<file path="src/rtl/rv_icache_pkg.sv">
// Shared types and address-split helpers for the direct-mapped instruction cache.
// The helpers take the field widths as arguments so every user slices the same way.
package rv_icache_pkg;

  typedef enum logic {IC_IDLE, IC_REFILL} icache_state_t;

  function automatic logic [31:0] ic_offset(input logic [31:0] addr, input int line_words_bits);
    return (addr >> 2) & ((32'd1 << line_words_bits) - 32'd1);
  endfunction

  function automatic logic [31:0] ic_index(input logic [31:0] addr, input int line_words_bits,
                                           input int sets_bits);
    return (addr >> (line_words_bits + 2)) & ((32'd1 << sets_bits) - 32'd1);
  endfunction

  function automatic logic [31:0] ic_tag(input logic [31:0] addr, input int line_words_bits,
                                         input int sets_bits);
    return addr >> (line_words_bits + sets_bits + 2);
  endfunction

endpackage

</file>
<file path="src/rtl/rv_icache_ram.sv">
// Instruction data store: one synchronous read port, one write port.
// Only the read register is reset; array contents are undefined until refilled.
module rv_icache_ram #(
  parameter int WIDTH      = 32,
  parameter int DEPTH_BITS = 6
) (
  input  logic                  i_clk,
  input  logic                  i_reset_n,
  input  logic                  i_rd_en,
  input  logic [DEPTH_BITS-1:0] i_rd_addr,
  output logic [WIDTH-1:0]      o_rd_data,
  input  logic                  i_wr_en,
  input  logic [DEPTH_BITS-1:0] i_wr_addr,
  input  logic [WIDTH-1:0]      i_wr_data
);

  logic [WIDTH-1:0] mem [1 << DEPTH_BITS];

  always_ff @(posedge i_clk) begin
    if (i_wr_en) mem[i_wr_addr] <= i_wr_data;
  end

  // Read data holds between reads so the fetch side sees a stable word.
  always_ff @(posedge i_clk) begin
    if (!i_reset_n)   o_rd_data <= '0;
    else if (i_rd_en) o_rd_data <= mem[i_rd_addr];
  end

endmodule

</file>
<file path="src/rtl/rv_icache.sv">
// Direct-mapped read-only instruction cache between fetch and the instruction bus.
// Hits ack combinationally; misses refill the whole line from word 0 before retrying.
module rv_icache
  import rv_icache_pkg::*;
#(
  parameter int IADDR_SPACE_BITS = 16,
  parameter int LINE_WORDS_BITS  = 2,
  parameter int SETS_BITS        = 4
) (
  input  logic                        i_clk,
  input  logic                        i_reset_n,
  input  logic                        i_flush,
  input  logic                        i_cyc,
  input  logic [IADDR_SPACE_BITS-1:0] i_addr,
  output logic                        o_ack,
  output logic [31:0]                 o_instruction,
  output logic                        o_mem_cyc,
  output logic [IADDR_SPACE_BITS-1:0] o_mem_addr,
  input  logic                        i_mem_ack,
  input  logic [31:0]                 i_mem_data,
  output icache_state_t               o_dbg_state
);

  localparam int TAG_BITS = IADDR_SPACE_BITS - SETS_BITS - LINE_WORDS_BITS - 2;
  localparam int SETS     = 1 << SETS_BITS;
  localparam int RAM_BITS = SETS_BITS + LINE_WORDS_BITS;

  // Memory bus handshake: o_mem_cyc/o_mem_addr are held stable until the cycle
  // i_mem_ack is high; that cycle carries i_mem_data and retires the word. One
  // request is outstanding at a time, and addresses advance only after an ack.
  icache_state_t              state;
  logic [SETS-1:0]            valid_q;
  logic [TAG_BITS-1:0]        tag_q [SETS];
  logic [TAG_BITS-1:0]        req_tag, rtag;
  logic [SETS_BITS-1:0]       req_index, rindex;
  logic [LINE_WORDS_BITS-1:0] req_offset, cnt, cnt_next;
  logic                       killed, hit, last_word, refill_ack;

  assign req_tag    = TAG_BITS'(ic_tag(32'(i_addr), LINE_WORDS_BITS, SETS_BITS));
  assign req_index  = SETS_BITS'(ic_index(32'(i_addr), LINE_WORDS_BITS, SETS_BITS));
  assign req_offset = LINE_WORDS_BITS'(ic_offset(32'(i_addr), LINE_WORDS_BITS));

  assign hit        = (state == IC_IDLE) && i_cyc && valid_q[req_index]
                      && (tag_q[req_index] == req_tag);
  assign cnt_next   = cnt + LINE_WORDS_BITS'(1);
  assign last_word  = &cnt;
  assign refill_ack = (state == IC_REFILL) && i_mem_ack;

  assign o_ack       = hit;
  assign o_dbg_state = state;

  always_ff @(posedge i_clk) begin
    if (!i_reset_n) begin
      state      <= IC_IDLE;
      valid_q    <= '0;
      rtag       <= '0;
      rindex     <= '0;
      cnt        <= '0;
      killed     <= 1'b0;
      o_mem_cyc  <= 1'b0;
      o_mem_addr <= '0;
    end else begin
      case (state)
        IC_IDLE: begin
          if (i_cyc && !hit) begin
            state      <= IC_REFILL;
            rtag       <= req_tag;
            rindex     <= req_index;
            cnt        <= '0;
            killed     <= 1'b0;
            o_mem_cyc  <= 1'b1;
            o_mem_addr <= {req_tag, req_index, {LINE_WORDS_BITS{1'b0}}, 2'b00};
          end
        end
        IC_REFILL: begin
          if (i_flush) killed <= 1'b1;
          if (i_mem_ack) begin
            cnt <= cnt_next;
            if (last_word) begin
              state           <= IC_IDLE;
              o_mem_cyc       <= 1'b0;
              valid_q[rindex] <= !killed;
            end else begin
              o_mem_addr <= {rtag, rindex, cnt_next, 2'b00};
            end
          end
        end
        default: state <= IC_IDLE;
      endcase
      // Placed last so a flush overrides a same-cycle line validation.
      if (i_flush) valid_q <= '0;
    end
  end

  always_ff @(posedge i_clk) begin
    if (i_reset_n && refill_ack && last_word) tag_q[rindex] <= rtag;
  end

  rv_icache_ram #(
    .WIDTH     (32),
    .DEPTH_BITS(RAM_BITS)
  ) u_ram (
    .i_clk    (i_clk),
    .i_reset_n(i_reset_n),
    .i_rd_en  (hit),
    .i_rd_addr({req_index, req_offset}),
    .o_rd_data(o_instruction),
    .i_wr_en  (refill_ack),
    .i_wr_addr({rindex, cnt}),
    .i_wr_data(i_mem_data)
  );

endmodule
</file>
<file path="config.mk">
export PLATFORM = asap7
export DESIGN_NAME = rv_icache
export DESIGN_NICKNAME = d
export VERILOG_FILES = /design/src/rtl/rv_icache_pkg.sv /design/src/rtl/rv_icache_ram.sv /design/src/rtl/rv_icache.sv
export SDC_FILE = /design/constraint.sdc
export NUM_CORES = 2
export LEC_CHECK = 0
export BUFFER_PORTS_ARGS = -buffer_cell BUFx2_ASAP7_75t_R
export CAP_MARGIN = 20
export CORE_MARGIN = 2
export CORE_UTILIZATION = 30
export CORNER = TC
export CTS_CLUSTER_DIAMETER = 30
export DETAILED_ROUTE_END_ITERATION = 10
export HOLD_SLACK_MARGIN = 2.0
export PLACE_DENSITY = 0.48
export SLEW_MARGIN = 20
export SYNTH_ARGS = -nofsm -noshare
export SYNTH_HDL_FRONTEND = slang
export SYNTH_SLANG_ARGS = --single-unit
</file>
<file path="constraint.sdc">
# times in ps, capacitances in fF
create_clock -name i_clk -period 1160 [get_ports i_clk]
set_clock_uncertainty 10 [all_clocks]
set_input_delay 232 -clock i_clk [delete_from_list [all_inputs] [get_ports i_clk]]
set_output_delay 232 -clock i_clk [all_outputs]
set_load 2 [all_outputs]
</file>
=== After elaboration in Yosys (flattened, before gate mapping) ===
Memories as Yosys holds them, arrays and structs flattened. A register that Yosys moved wholly into a read port is not among the register bits.
Index checks and enable logic that the tools add are counted.
Widths: inputs -> output; s select.

* Bits in writable memories: 2,176
* Flip-flop bits (word level): 49
* Output and inout port bits: 51
* Memories: 2

* Equality and inequality tests: 6
* Add/sub/neg operators: 1
* Magnitude comparators: 3
* Reductions and logical operators: 19
* Bitwise gates (word level): 2
* Muxes and demuxes: 27

{| class="wikitable"
|+ Memories
! memory !! words !! width !! read ports !! clocked after Yosys merged registers in !! wr ports !! line !! text
|-
| u_ram.mem || 64 || 32 || 1 || 1 || 1 || rv_icache_ram.sv:17 || <nowiki>logic [WIDTH-1:0] mem [1 << DEPTH_BITS];</nowiki>
|-
| tag_q || 16 || 8 || 1 || 0 || 1 || rv_icache.sv:33 || <nowiki>logic [TAG_BITS-1:0] tag_q [SETS];</nowiki>
|}

{| class="wikitable"
|+ Operator list
! kind !! number
|-
| $mux 16 || 3
|-
| $pmux 16 s2 || 1
|-
| $bwmux 16 || 1
|-
| $mux 1 || 14
|-
| $lt 4x5->1 const B || 2
|-
| $eq 8x8->1 || 1
|-
| $logic_and 1x1->1 || 8
|-
| $reduce_and 2->1 || 4
|-
| $ne 2x2->1 const B || 3
|-
| $pmux 1 s2 || 3
|-
| $reduce_and 3->1 || 2
|-
| $bmux 1 s4 || 1
|-
| $demux 1 s4 || 1
|-
| $ge 4x1->1 const B || 1
|-
| $mux 2 || 2
|-
| $ne 2x1->1 const B || 2
|-
| $pmux 2 s2 || 1
|-
| $reduce_and 4->1 || 1
|-
| $logic_not 1->1 || 3
|-
| $add 2x1->2 const B || 1
|-
| $not 1->1 || 2
|-
| $reduce_or 2->1 || 1
|}

=== Logic depth before layout (Yosys ltp) ===
* Word-level depth: 8
* Gate-level depth with buffers: 13
* Depth with buffers taken out: 9

=== Cells and area by module ===
Synthesis repeated with hierarchy kept, for this count alone.

* Cells, all modules: 11,827
* Area total of the unflattened synthesis: 1,506.653 µm²

{| class="wikitable"
|+ Modules (own cells, without submodules)
! module !! area an instance (µm²) !! cells an instance !! sequential area each (µm²) !! times used
|-
| rv_icache_ram || 1,375.331 || 10,804 || 606.528 || 1
|-
| rv_icache || 131.322 || 1,023 || 51.030 || 1
|}

=== Worst setup path before layout ===
No wires, ideal clock.

* Path type: in2out
* Start: in i_addr[4]
* End: out o_ack
* Arrival: 496.3 ps
* Stages on the path: 10
* Slack: 421.7 ps
* Buffers on the path: 3
* Required time: 918.0 ps
* Path through: BUFx12f -> BUFx12f -> BUFx6f -> OA211x2 -> OR3x1 -> NAND3x1 -> AND4x1 -> AND5x1 -> NAND2x1 -> INVx1

* Word-level cells in the longest chain between the ends: 4

{| class="wikitable"
|+ RTL lines
! item !! line !! text
|-
| start, declared || rv_icache.sv:14 || <nowiki>input logic [IADDR_SPACE_BITS-1:0] i_addr,</nowiki>
|-
| branches (longest 3 deep; another with $mem_v2 16x8) || -- ||
|-
| $logic_and 1x1->1 (*) || rv_icache.sv:44 || <nowiki>&& (tag_q[req_index] == req_tag);</nowiki>
|-
| end, declared || rv_icache.sv:15 || <nowiki>output logic o_ack,</nowiki>
|}

Mark *: on every way between the ends. The select of a mux whose other input is x is not followed.

=== Worst setup path after layout ===
Ends and elaborated chain as after synthesis.

==> metrics list <==
- Startpoint types: primary input
- Post-route DRC: 0
- The first global-routing pass estimated 58300 microns of wire.
- Distinct cells, synth: 41
- Proportion of power drawn by flip-flops and latches: 47.7%
* Delay of the slowest cell on the worst path: 83 ps
- Maximum Capacitance Violations: 0
- Of the total power, combinational logic draws 12.4%.
- Average wire length per cell after detail routing: 3.32 microns
- Setup violations remaining at the end of the flow were counted as 0.
- Traced cell by cell, the critical path runs through BUFx8, BUFx24, BUFx3, NAND2x1, OA211x2, AO21x1, AOI211x1, AOI211x1, AND5x1, NAND2x1, INVx1, BUFx2.
- In this run the critical register-to-register path is captured at u_ram.mem[30][7].
* Cell taking the most area after synthesis: DFFHQNx1
* Worst-case reg-to-reg path depth: 8
* Worst hold-check slack: 51.8 ps
- Cts-stage hold buffer count: 0
* Starting DRC count in detailed routing: 2433
- Horiz. Die Dim: 75.3 microns
* Worst setup slack for register-to-register paths: 438 ps
* Number of buffers between clock root and the deepest sink: 4
* Cell at the root of the clock tree: BUFx16f
* Initial core utilization: 30.1%
* Count of fill cells added during filler insertion: 21900
* Area growth from synthesis to final layout: 2.82%
* Total power divided by cell area: 3660 nW/um^2
- Final Max Slew Viols: 0
- Dividing the synthesized area by the synthesized cell count gives 0.124 sq um.
- The routed layout has 103000 vias.
* Hold Path Cell Cnt: 1
- The die covers 5660 sq um.
- Post-CTS timing repair inserted 0 buffers for setup.
- Detail-routed via count per cell: 8.37
* Core area: 5050 sq um
- The share of synthesized area in the top cell type comes to 43.2%.
* Number of buffers inserted during clock tree synthesis: 136
- After detailed routing, the M4 layer carries 3440 microns of wire.
- Final #Nets: 11500
* Most instantiated flip-flop cell in the synthesis netlist: DFFHQNx1
* IO buf count: 99
- Number of levels the H-tree was split into: 4
- M3 wire length: 19100 microns
* CP Capture Type: output pin
* Switching share of total power: 23.2%
- The final count of hold timing violations came to 0.
- In the final timing run, aggregate negative setup slack is 0 ps.
* I/O pin count: 104
- Entering global routing, the biggest net connects 122 pins.
- Sorting the synthesized cells by area gives the leading types as DFFHQNx1, AO21x1, NOR2x1.
* Fraction of layout instances using a drive strength above 1: 18.2%
- Crit path DAT: 781 ps
- Origin of the critical flop-to-flop path: o_dbg_state
* CTS tree: done
* Max IR drop VDD: 1.61 mV
- Measured against its own limit, the worst slew margin works out to 13.1%.
- After clock tree synthesis, the clock-pin slew on the worst setup and hold paths is 15 ps.
- GRT Overall Usage: 8.32%
- Sink Count: 2255
- The cell family contributing the most delay on the critical path is buffers and inverters.
* Clock Power Share: 39.9%
- DRT M2 WL: 18000 microns
- The die is 75.3 microns tall.
- In this run the most critical hold path is launched from u_ram.o_rd_data[9].
* Worst path required time: 918 ps
- The setup path with the least slack is of type in2out.
- The congestion estimate from routability-driven global placement came to 0.544.
* Warning count from the yosys run: 1
- Number of global-route vias before repair: 90900
* Post-cts repair resize count: 0
- Internal power summed over all cells: 4.41 mW
- The min-delay analysis places its worst path in the category reg2reg.
* Post-Synthesis Cell Area: 1520 sq um
- Net switching component of the power: 1.33 mW
- Max Fanout on Critical Path: 66
- In the synthesized netlist the async set-or-reset flop fraction comes to 0%.
- The flow ran to the end, and the final reports show no timing, DRC or antenna violations.
- Clock Latency Late Sink: 125 ps
- Total detailed-routing wirelength: 41100 microns
- Overall power of the completed layout: 5.74 mW
- Setup repair after global routing left no endpoint under its margin.
* Register bit count reported by yosys: 2255
- For this run, the detailed router's first-pass iteration total came to 4.
* Final Cycle Share: 88.2%
* Post-DP HPWL: 23600 microns
- The repair_antennas step left the layout with diodes totalling 0.
* Worst-path cell with the longest stage delay: BUFx3
- The detailed router used layers up to and including M6.
* Num rows: 263
- Leakage power: 1490 nW
- The worst hold path terminates at u_ram.o_rd_data[9].
* Highest Clock Rate: 977 MHz
- Dominant cell by count in the synthesized netlist: AO21x1
* Period minus WS final: 1023 ps
- Sorting the synthesized cells by how often they occur yields AO21x1, DFFHQNx1, NOR2x1, BUFx2, NAND2x1.
* Slew at the pin closest to its max-slew limit: 278 ps
* Final antenna-violating net count: 0
- Final global-route overflow total: 0
- Worst Path Buf+Inv: 5
- After synthesis, flip-flops and latches occupy 43.2% of the total area.
- After technology mapping, the gate count stands at 12200.
## cell families (layout without fill, tap and decap cells)
logic type,Yosys count,in the layout,synth area share (%)
other,1,2,0.00287
xor gates and xnor gates,2,2,0.0211
AOI/OAI and AO/OA,4182,4182,26.0
DFF,2255,2255,43.2
buffers and inverters,1767,1087,7.54
and+or+nand+nor,4038,4038,23.3
## area by class of cell
type                            instances  area, sq um  area share (%)
Tie cell                                2       0.0875         0.00559
Inverter                              543         24.1            1.54
Sequential cell                      2255          658            42.0
Clock inverter                         23         2.65           0.169
Tap cell                              791         23.1            1.47
Multi-Input combinational cell       8222          751            47.9
Clock buffer                          217         73.9            4.72
Timing Repair Buffer                  304         34.0            2.17
## worst max-delay path by stage
stage               startpoint  endpoint  slack, ps  cells after the start
floorplan            i_addr[4]     o_ack        422                     10
global placement     i_addr[4]     o_ack        176                     11
detailed placement   i_addr[4]     o_ack        182                     11
CTS                  i_addr[4]     o_ack        182                     11
global route         i_addr[4]     o_ack        116                     12
finish               i_addr[4]     o_ack        137                     12
## routing by layer
| metal | GRT usage (%) | vias to the layer above |
|---|---|---|
| M7 | 0 | - |
| M6 | 0 | 0 |
| M5 | 0.772 | 4 |
| M4 | 1.93 | 322 |
| M3 | 16.6 | 4997 |
| M2 | 21.0 | 59100 |
| M1 | - | 39000 |
## registers in the layout (all words and copies together) (netlist names)
| name | count |
|---|---|
| u_ram.mem | 2048 |
| o_mem_addr | 14 |
| u_ram.o_rd_data | 32 |
| o_mem_cyc | 1 |
| rindex | 4 |
| tag_q | 128 |
| o_dbg_state | 1 |
| killed | 1 |
| valid_q | 16 |
| cnt | 2 |
| rtag | 8 |
## worst register-to-register path, stage by stage (launching register included)
cell and delay (ps):
DFFHQNx1 123, INVx1 92, AND2x2 50, AND3x1 92, AND3x1 152, BUFx6f 52
BUFx24 43, NOR2x1 72, AO21x1 27
## power by group through the flow
stage / clock network (mW) / registers (mW) / logic (mW)
after floorplan: 0 / 2.80 / 0.633
after CTS: 2.31 / 2.74 / 0.711
after global placement: 0 / 2.81 / 0.704
final: 2.29 / 2.74 / 0.712
after detailed placement: 0 / 2.81 / 0.708
after global routing: 2.38 / 2.74 / 0.751
## per-stage QoR
step	std cells	area [sq um]	setup WS [ps]	util, %
CTS	12300	1560	182	30.9
floorplan	12200	1520	422	-
global placement	12100	1490	176	29.4
finish	12400	1570	137	31.0
global route	12400	1570	116	31.0
detailed placement	12100	1490	182	29.4
## layout by cell type, fill, tap and decap left out, types with 24 or more instances in the layout
cell type,synthesis,routed
AO21x1,3129,3129
DFFHQNx1,2255,2255
NOR2x1,2074,2074
NAND2x1,730,730
AND2x2,683,683
OA211x2,614,614
INVx1,540,536
OR3x1,284,284
AND3x1,183,183
OA21x2,180,180
BUFx24,0,146
BUFx2,1167,112
BUFx3,45,112
AOI21x1,92,92
OAI21x1,88,88
BUFx6f,6,79
OR2x2,42,42
BUFx4f,3,26
BUFx10,0,24
Note: power is estimated with default switching activity, not from simulation.
